## src/rtl/sm3_pad_sched.sv

```systemverilog
// Two-requester round-robin scheduler feeding serial messages into an SM3 padding unit.
// Optional GRANT watchdog enabled by defining SM3_PAD_SCHED_WDOG_EN.
module sm3_pad_sched #(
    parameter int MAX_BITS   = 447,
    parameter int GAP_CYCLES = 4
) (
    input  logic       clk,
    input  logic       rst,
    input  logic [1:0] req,
    output logic [1:0] gnt,
    input  logic [1:0] in_data,
    input  logic [1:0] in_en,
    output logic       pad_data,
    output logic       pad_en,
    input  logic       pad_out_en,
    output logic       busy,
    output logic [1:0] done,
    output logic       err,
    output logic       timeout
);

    localparam int          GAP_W   = $clog2(GAP_CYCLES);
    localparam logic [10:0] MAX_CNT = 11'(MAX_BITS);
    localparam logic [9:0]  PAD_LEN = 10'd512;

    typedef enum logic [2:0] {
        S_IDLE,
        S_GRANT,
        S_XFER,
        S_DRAIN,
        S_GAP
    } state_t;

    state_t           state;
    logic             sel;        // latched winner
    logic             prio;       // requester favoured on a tie
    logic [10:0]      bit_cnt;
    logic [9:0]       pad_cnt;
    logic             pad_seen;
    logic             trunc_chk;
    logic [GAP_W-1:0] gap_cnt;
    logic             win;
`ifdef SM3_PAD_SCHED_WDOG_EN
    logic [7:0]       wdog;
`endif

    assign win  = (req == 2'b11) ? prio : req[1];
    assign busy = (state != S_IDLE);

    always_ff @(posedge clk or posedge rst) begin
        if (rst) begin
            state     <= S_IDLE;
            sel       <= 1'b0;
            prio      <= 1'b0;
            gnt       <= 2'b00;
            pad_data  <= 1'b0;
            pad_en    <= 1'b0;
            done      <= 2'b00;
            err       <= 1'b0;
            bit_cnt   <= '0;
            pad_cnt   <= '0;
            pad_seen  <= 1'b0;
            trunc_chk <= 1'b0;
            gap_cnt   <= '0;
`ifdef SM3_PAD_SCHED_WDOG_EN
            timeout   <= 1'b0;
            wdog      <= '0;
`endif
        end else begin
            // NOTE: pulse outputs default low every cycle; the case below raises them for one edge only.
            done <= 2'b00;
`ifdef SM3_PAD_SCHED_WDOG_EN
            timeout <= 1'b0;
`endif
            case (state)
                S_IDLE: begin
                    pad_en <= 1'b0;
                    if (req != 2'b00) begin
                        sel       <= win;
                        gnt       <= 2'b01 << win;
                        prio      <= ~win;
                        bit_cnt   <= '0;
                        pad_cnt   <= '0;
                        pad_seen  <= 1'b0;
                        trunc_chk <= 1'b0;
`ifdef SM3_PAD_SCHED_WDOG_EN
                        wdog      <= '0;
`endif
                        state     <= S_GRANT;
                    end
                end

                S_GRANT: begin
                    if (in_en[sel]) begin
                        pad_en   <= 1'b1;
                        pad_data <= in_data[sel];
                        bit_cnt  <= 11'd1;
                        if (MAX_CNT == 11'd1) begin
                            gnt       <= 2'b00;
                            trunc_chk <= 1'b1;
                            state     <= S_DRAIN;
                        end else begin
                            state <= S_XFER;
                        end
                    end else if (!req[sel]) begin
                        gnt   <= 2'b00;
                        state <= S_IDLE;
                    end
`ifdef SM3_PAD_SCHED_WDOG_EN
                    else if (wdog == 8'hfe) begin
                        timeout <= 1'b1;
                        gnt     <= 2'b00;
                        gap_cnt <= '0;
                        state   <= S_GAP;
                    end else begin
                        wdog <= wdog + 8'd1;
                    end
`endif
                end

                S_XFER: begin
                    if (in_en[sel]) begin
                        pad_en   <= 1'b1;
                        pad_data <= in_data[sel];
                        bit_cnt  <= bit_cnt + 11'd1;
                        // Reaching the limit: leave now and let DRAIN see if the burst kept going.
                        if (bit_cnt + 11'd1 == MAX_CNT) begin
                            gnt       <= 2'b00;
                            trunc_chk <= 1'b1;
                            state     <= S_DRAIN;
                        end
                    end else begin
                        pad_en <= 1'b0;
                        gnt    <= 2'b00;
                        state  <= S_DRAIN;
                    end
                end

                S_DRAIN: begin
                    pad_en    <= 1'b0;
                    trunc_chk <= 1'b0;
                    if (trunc_chk && in_en[sel]) begin
                        err <= 1'b1;
                    end
                    if (pad_out_en) begin
                        pad_seen <= 1'b1;
                        if (pad_cnt != 10'h3ff) begin
                            pad_cnt <= pad_cnt + 10'd1;
                        end
                    end else if (pad_seen) begin
                        done    <= 2'b01 << sel;
                        if (pad_cnt != PAD_LEN) begin
                            err <= 1'b1;
                        end
                        gap_cnt <= '0;
                        state   <= S_GAP;
                    end
                end

                S_GAP: begin
                    pad_en <= 1'b0;
                    if (gap_cnt == GAP_W'(GAP_CYCLES - 1)) begin
                        state <= S_IDLE;
                    end else begin
                        gap_cnt <= gap_cnt + GAP_W'(1);
                    end
                end

                default: begin
                    state <= S_IDLE;
                    gnt   <= 2'b00;
                end
            endcase
        end
    end

`ifndef SM3_PAD_SCHED_WDOG_EN
    assign timeout = 1'b0;
`endif

endmodule

```

## config.mk

```make
export PLATFORM = ihp-sg13g2
export DESIGN_NAME = sm3_pad_sched
export DESIGN_NICKNAME = d
export VERILOG_FILES = /design/src/rtl/sm3_pad_sched.sv
export SDC_FILE = /design/constraint.sdc
export NUM_CORES = 1
export LEC_CHECK = 0
export ABC_CLOCK_PERIOD_IN_PS = 3600
export BUFFER_PORTS_ARGS = -buffer_cell sg13g2_buf_2
export CORE_ASPECT_RATIO = 0.9
export CORE_MARGIN = 30
export CORE_UTILIZATION = 50
export CTS_CLUSTER_SIZE = 7
export DETAILED_ROUTE_END_ITERATION = 12
export PLACE_DENSITY = 0.7
export SLEW_MARGIN = 20
export SYNTH_ARGS = -nofsm -noshare
export SYNTH_HDL_FRONTEND = slang
export SYNTH_SLANG_ARGS = --single-unit
```

## constraint.sdc

```tcl
create_clock -name clk -period 3.6 [get_ports clk]
set_input_delay 0.18 -clock clk [delete_from_list [all_inputs] [get_ports clk]]
set_output_delay 0.18 -clock clk [all_outputs]
set_load 0.03 [all_outputs]
```

==> impl_metrics.csv, run 1 <==
group,metric,value,unit
timing,min_period_over_period,39.0,%
logic_synthesis,synth_area,0.00385,mm²
hold_path,hold_start,"req[0]",
logic_synthesis,synth_area_per_cell,14.7,µm²
power,p_total,1.33,mW
timing,skew,0.00807,ns
power,intPower,0.927,mW
global_route,grt_max_degree,9,
finish,drive_gt1_share,10.6,%
cts,cts_made_buffers,9,
global_route,grt_util_metal4,0,%
drt,routed-via-count,1832,
cts,clockBufferDepth,2,
cts,post_cts_resized,0,
outcome,status,"finished, final reports clean",
critical_path,critPathLaunch,"sel",
hold_path,hold_path.class,"in -> reg",
cts,clk_latency,0.23,ns
finish,final_cell_mix,"dfrbpq_1 (37), o21ai_1 (34), inv_1 (30)",
timing,setup-violations-final,0,
floorplan,dieArea,0.0218,mm²
placed_design,gp_congestion,0.513,
critical_path,cp.arrival,1.50,ns
floorplan,die_h,143,µm
power,power_frac_clock,14.3,%
floorplan,ios,18,
finish,finish.net_count,300,
timing,relSlewSlack,88.1,%
timing,worst_pin_slew,0.298,ns
cts,hold_buffers,0,
logic_synthesis,synth_comb_area_leader,"simple AND/OR/NAND/NOR gates",
logic_synthesis,syn_inst,262,
logic_synthesis,ys_seq_area_share,47.1,%
logic_synthesis,synth.largest_area_cell,"dfrbpq_1",
global_route,antenna_found_initial,0,
timing,fin_crit,1.40,ns
logic_synthesis,yosys-mux-area-fraction,2.36,%
timing,max_freq,0.713,GHz
cts,htreeDepth,3,
critical_path,r2r_start,"sel",
critical_path,path_class,"reg -> reg",
drt,drt_wl_total,6.67,mm
logic_synthesis,synth_warnings,1,
placed_design,port_buffers,16,
floorplan,core,0.00732,mm²
drt,wire_per_inst,22.8,µm
timing,drv_fanout,0,
drt,final_antenna_net_count,0,
flow_run,max-cap-violations,0,
critical_path,critPathMaxFanout,7,
cts,cts_tree,"done",
timing,rsz0062_at_grt,"false",
power,p_leak,215,nW
logic_synthesis,yosysUniqueCellTypes,31,
critical_path,critPathLaunchType,"register",
global_route,overflow,0,
timing,hold_viol_final,0,
global_route,grt_use_metal3,8.18,%
power,peakVddDrop,2.75,mV
global_route,use_metal2,9.08,%
global_route,track_usage,4.30,%
finish,syn2layout_area_growth,7.40,%
logic_synthesis,synth_nets,271,
power,sw_frac_of_total,30.2,%
critical_path,required,3.70,ns
global_route,first_global_vias,1884,
power,pwr-share-comb,30.0,%
cts,clk_pin_slew,0.05,ns
placed_design,dp_hpwl,5.17,mm
finish,final_common_cell,"dfrbpq_1",
logic_synthesis,synth_compound_area_share,19.0,%
power,pwr-share-seq,55.6,%
timing,maxSlewViolCount,0,
global_route,grt.busiest_layer,"Metal2",
floorplan,num_tap_cells,0,
drt,drc,0,
timing,finalSetupTns,0,ns
cts,cts-root-buf,"buf_4",
cts,clock_sinks,37,
logic_synthesis,synth.top_cells.by_area,"dfrbpq_1 (47%), o21ai_1 (8.0%), a21oi_1 (5.9%)",
floorplan,fp.dieW,153,µm
power,p_per_area,321,mW/mm²
drt,drt_first_pass_iters,4,
drt,drt_iter0_drc,92,
drt,vias_per_cell,6.27,
logic_synthesis,yosys_register_bits,37,
floorplan,start_util,52.6,%
critical_path,cp-end-kind,"register",
finish,antenna_cells,0,
cts,post-cts-setup-buffers,0,
logic_synthesis,synthSimpleGateAreaFrac,24.7,%
floorplan,rows,21,
logic_synthesis,synth_xor_area_share,0,%
global_route,grt_pass1_wl,10.7,mm
power,p_sw,0.402,mW
logic_synthesis,synth_top_area_share,47.1,%
## metal layers
| metal | wire length [µm] | up-vias | share of wire (%) |
|---|---|---|---|
| Metal4 | 76 | 0 | 1.1 |
| Metal2 | 3040 | 823 | 46 |
| Metal3 | 3550 | 22 | 53 |
| Metal5 | 0 | - | 0 |
| Metal1 | - | 987 | - |
## cell type report
class                           count  area [µm²]
Clock buffer                        9         131
Clock inverter                      3        16.3
Fill cell                         413        3180
Inverter                           27         147
Multi-Input combinational cell    185        1770
Sequential cell                    37        1810
Tie cell                            1        7.26
Timing Repair Buffer               30         247
## worst paths after layout
check	to	slack (ns)	cells past startpoint
max in group asynchronous	pad_cnt[9]	2.79	4
worst max-delay path	gnt[1]	2.20	6
worst min register to register	pad_en	0.29	2
worst max register to register	gnt[1]	2.20	6
min in group asynchronous	state[1]	0.28	2
worst min-delay path	prio	0.17	3
## registers in the layout (all words and copies together) (netlist names), 2 cells and up
name	count
bit_cnt	11
done	2
gap_cnt	2
gnt	2
pad_cnt	10
state	3
## critical path, stage by stage (launching register included)
cell and delay, ns:
dfrbpq_1 0.24, mux2_1 0.21, buf_1 0.15, nand3_1 0.28, o21ai_1 0.16, a221oi_1 0.13
o21ai_1 0.11
## synth_stat cells
master and instances:
a21o_1 4, a21oi_1 25, a21oi_2 1, a221oi_1 3, a22oi_1 8, and2_1 13
and3_1 2, and3_2 2, and4_1 2, buf_1 6, buf_2 4, buf_4 2
dfrbpq_1 37, inv_1 27, mux2_1 5, nand2_1 12, nand2b_1 4, nand3_1 13
nand3b_1 1, nand4_1 7, nor2_1 26, nor2_2 1, nor2b_1 9, nor2b_2 1
nor3_1 1, nor3_2 1, nor4_1 2, o21ai_1 34, or2_1 6, or4_1 2
tielo 1
## metrics by stage
step	util [%]	worst slack (ns)	hold slack [ns]	instance area [µm²]	cells
2_1_floorplan	-	2.47	0.262	3850	262
3_3_place_gp	54.5	2.20	0.286	3990	280
3_5_place_dp	54.5	2.21	0.287	3990	280
4_1_cts	56.5	2.19	0.166	4140	292
5_1_grt	56.5	2.06	0.177	4140	292
6_report	56.5	2.20	0.173	4140	292
## kinds of logic after synthesis
logic type	count (synthesis)
buf+inv	39
compound gates	75
other cells	1
mux	5
simple gates	105
flops	37
## power groups by stage
| stage | logic, mW | registers, mW | clock network [mW] |
|---|---|---|---|
| 2_1_floorplan | 0.294 | 0.751 | 0 |
| 3_3_place_gp | 0.391 | 0.745 | 0 |
| 3_5_place_dp | 0.396 | 0.747 | 0 |
| 4_1_cts | 0.399 | 0.740 | 0.196 |
| 5_1_grt | 0.443 | 0.749 | 0.209 |
| 6_report | 0.399 | 0.740 | 0.191 |
No activity file was read; power rests on OpenSTA's default activity.
==> run 2: changes to the inputs <==
ABC_AREA = 1   (was not set)
ABC_CLOCK_PERIOD_IN_PS = 1400   (was 3600)
PLACE_DENSITY = 0.71   (was 0.7)
clock period = 1.4 ns   (was 3.6 ns; I/O delays follow)
==> run 2 against run 1 <==
Register-to-register slack lost 2.2 ns; largest cell class unchanged; total power rose by 150%; routed wire length down 11%; area after synthesis fell by 7.3%; cell area fell by 2.2%; fmax rose by 2.6%; sequential share of layout area grew 1.1 points.
==> impl_metrics.csv, run 2 <==
group,metric,value,unit
placed_design,dp_hpwl,4.59,mm
cts,cts_tree,"done",
logic_synthesis,syn_inst,244,
logic_synthesis,synthFlopType,"dfrbpq_1",
drt,drt_wl_total,5.93,mm
logic_synthesis,synth_area_per_cell,14.6,µm²
drt,drt_iter0_drc,77,
power,p_leak,205,nW
logic_synthesis,synth.largest_area_cell,"dfrbpq_1",
power,pwr-share-comb,29.9,%
finish,final_common_cell,"inv_1",
hold_path,whs_endpoint,"pad_seen",
timing,relSlewSlack,90.6,%
global_route,first_global_vias,1636,
drt,routed-via-count,1680,
floorplan,fp.dieW,149,µm
timing,hold_viol_final,0,
cts,clock_sinks,37,
global_route,overflow,0,
finish,antenna_cells,0,
cts,clk_pin_slew,0.04,ns
global_route,grt_max_degree,9,
logic_synthesis,synth_area,0.00357,mm²
hold_path,hold_start,"pad_out_en",
power,pwr-share-seq,55.4,%
timing,rsz0062_at_grt,"true",
cts,cts-root-buf,"buf_4",
critical_path,critPathMaxFanout,3,
critical_path,cp.arrival,1.48,ns
floorplan,ios,18,
logic_synthesis,yosysMostFrequentCell,"nand2_1",
critical_path,cp-end-kind,"register",
cts,htreeDepth,3,
power,p_per_area,810,mW/mm²
logic_synthesis,ys_seq_area_share,50.8,%
drt,final_antenna_net_count,0,
timing,min_period_over_period,97.7,%
drt,drt_first_pass_iters,4,
flow_run,max-cap-violations,0,
global_route,grt_pass1_wl,9.25,mm
cts,clockBufferDepth,2,
finish,final_cell_mix,"inv_1 (40), nand2_1 (38), dfrbpq_1 (33)",
critical_path,path_class,"reg -> reg",
timing,worst_pin_slew,0.236,ns
finish,finish.net_count,300,
finish,drive_gt1_share,19.9,%
finish,fin_util,57.4,%
power,p_sw,0.959,mW
hold_path,hold_path.class,"in -> reg",
drt,drc,0,
power,power_frac_clock,14.7,%
hold_path,hold_depth,3,
floorplan,start_util,50.7,%
finish,largest_register,"bit_cnt",
timing,maxSlewViolCount,0,
placed_design,post-place-cells,276,
global_route,track_usage,3.97,%
critical_path,rr_worst_depth,13,
placed_design,port_buffers,16,
floorplan,die_h,140,µm
power,intPower,2.32,mW
global_route,antenna_found_initial,0,
finish,top_regs,"bit_cnt (11), pad_cnt (10), state (3)",
cts,cts_made_buffers,9,
timing,drv_fanout,0,
timing,whs,0.0469,ns
logic_synthesis,synth_top_area_share,50.8,%
finish,syn2layout_area_growth,13.3,%
floorplan,num_tap_cells,0,
floorplan,rows,21,
floorplan,core,0.00705,mm²
critical_path,critPathLaunchType,"register",
cts,hold_buffers,0,
critical_path,required,1.51,ns
outcome,status,"finished, final reports clean",
power,sw_frac_of_total,29.3,%
power,peakVddDrop,5.32,mV
finish,instances_no_fill,292,
logic_synthesis,synth_nets,253,
finish,largest_reg_flops,11,
timing,fin_crit,1.37,ns
timing,setup_slack,0.0326,ns
finish,fillers,398,
placed_design,place_ws,0.00350,ns
drt,wire_per_inst,20.3,µm
floorplan,dieArea,0.0209,mm²
critical_path,reg2reg_slack,0.03,ns
placed_design,gp_congestion,0.461,
logic_synthesis,yosysUniqueCellTypes,27,
timing,max_freq,0.731,GHz
cts,clk_latency,0.23,ns
critical_path,rr_endpoint,"gnt[0]",
logic_synthesis,yosys_register_bits,37,
logic_synthesis,synthTopCellsByCount,"nand2_1 (41), inv_1 (38), dfrbpq_1 (37), o21ai_1 (24), a21oi_1 (19)",
logic_synthesis,synth.top_cells.by_area,"dfrbpq_1 (51%), nand2_1 (8.3%), o21ai_1 (6.1%)",
logic_synthesis,synth_warnings,1,
timing,skew,0.00717,ns
critical_path,r2r_start,"bit_cnt[1]",
timing,setup-violations-final,0,
drt,vias_per_cell,5.75,
[run 2: changes by cell type after synthesis, moves of 7 or more]
| cell | before | now |
|---|---|---|
| nand2_1 | 12 | 41 |
| and2_1 | 13 | 0 |
| nand2_2 | 0 | 8 |
| nor2_1 | 26 | 16 |
| inv_1 | 27 | 38 |
| o21ai_1 | 34 | 24 |
| nor2b_1 | 9 | 2 |
[run 2: layout make-up]
type	instances	area, µm²	share of cell area, %
Sequential cell	37	1820	45.0
Multi-Input combinational cell	163	1520	37.5
Timing Repair Buffer	40	334	8.25
Inverter	39	220	5.43
Clock buffer	9	131	3.23
Clock inverter	3	16.3	0.404
Tie cell	1	7.26	0.179
[run 2: critical path: stages (launching register included)]
cell and delay [ns]:
dfrbpq_2 0.19, nand2_2 0.06, nor2_2 0.07, nand3_1 0.13, buf_1 0.11, xnor2_1 0.11, nor2_1 0.09, nand2_1 0.08
a21oi_2 0.08, nand2_2 0.06, nand2_2 0.05, nand3_1 0.11, nand2_1 0.06, nand2_1 0.05
[run 2: power groups by stage]
stage               combinational, mW  clock [mW]  sequential, mW
finish                          0.981       0.481            1.82
global route                     1.09       0.534            1.83
CTS                             0.950       0.495            1.81
detailed placement              0.941           0            1.83
global placement                0.930           0            1.82
floorplan                       0.596           0            1.88
[run 2: routing by layer]
layer   GRT usage, %  vias up  share of wire [%]  wire (µm)
Metal5             0        -                  0          0
Metal4             0        0                1.6         92
Metal3          6.09       26                 41       2450
Metal2          10.2      733                 57       3390
Metal1             -      921                  -          -
[run 2: what timing repair did]
item                                    in CTS  in global routing
gates resized for setup                      1                 15
setup buffers                                0                  4
endpoints found under the setup margin       1                 13
pin swaps                                    0                  4
[run 2: worst max-delay path by stage]
stage                     depth (start not counted)          to       start
after floorplan                                  10  pad_cnt[3]    state[0]
after global placement                           14  pad_cnt[0]  pad_cnt[2]
after detailed placement                         10  pad_cnt[3]    state[0]
after CTS                                        14  pad_cnt[0]  pad_cnt[2]
after global routing                             13      gnt[1]  bit_cnt[1]
final                                            13      gnt[0]  bit_cnt[1]
[run 2: per-stage QoR]
| stage | setup TNS, ns | instance area, µm² | power, mW |
|---|---|---|---|
| 3_3_place_gp | 0 | 3830 | 2.75 |
| 6_report | 0 | 4050 | 3.28 |
| 4_1_cts | 0 | 3980 | 3.26 |
| 2_1_floorplan | 0 | 3570 | 2.48 |
| 3_5_place_dp | 0 | 3830 | 2.77 |
| 5_1_grt | -0.255 | 4050 | 3.46 |
[run 2: kinds of logic after synthesis]
logic type	share of synthesized area [%]
AOI/OAI and AO/OA	13.9
buffers and inverters	7.01
and+or+nand+nor	25.6
muxes	0.559
xor gates and xnor gates	2.03
other	0.203
DFF	50.8
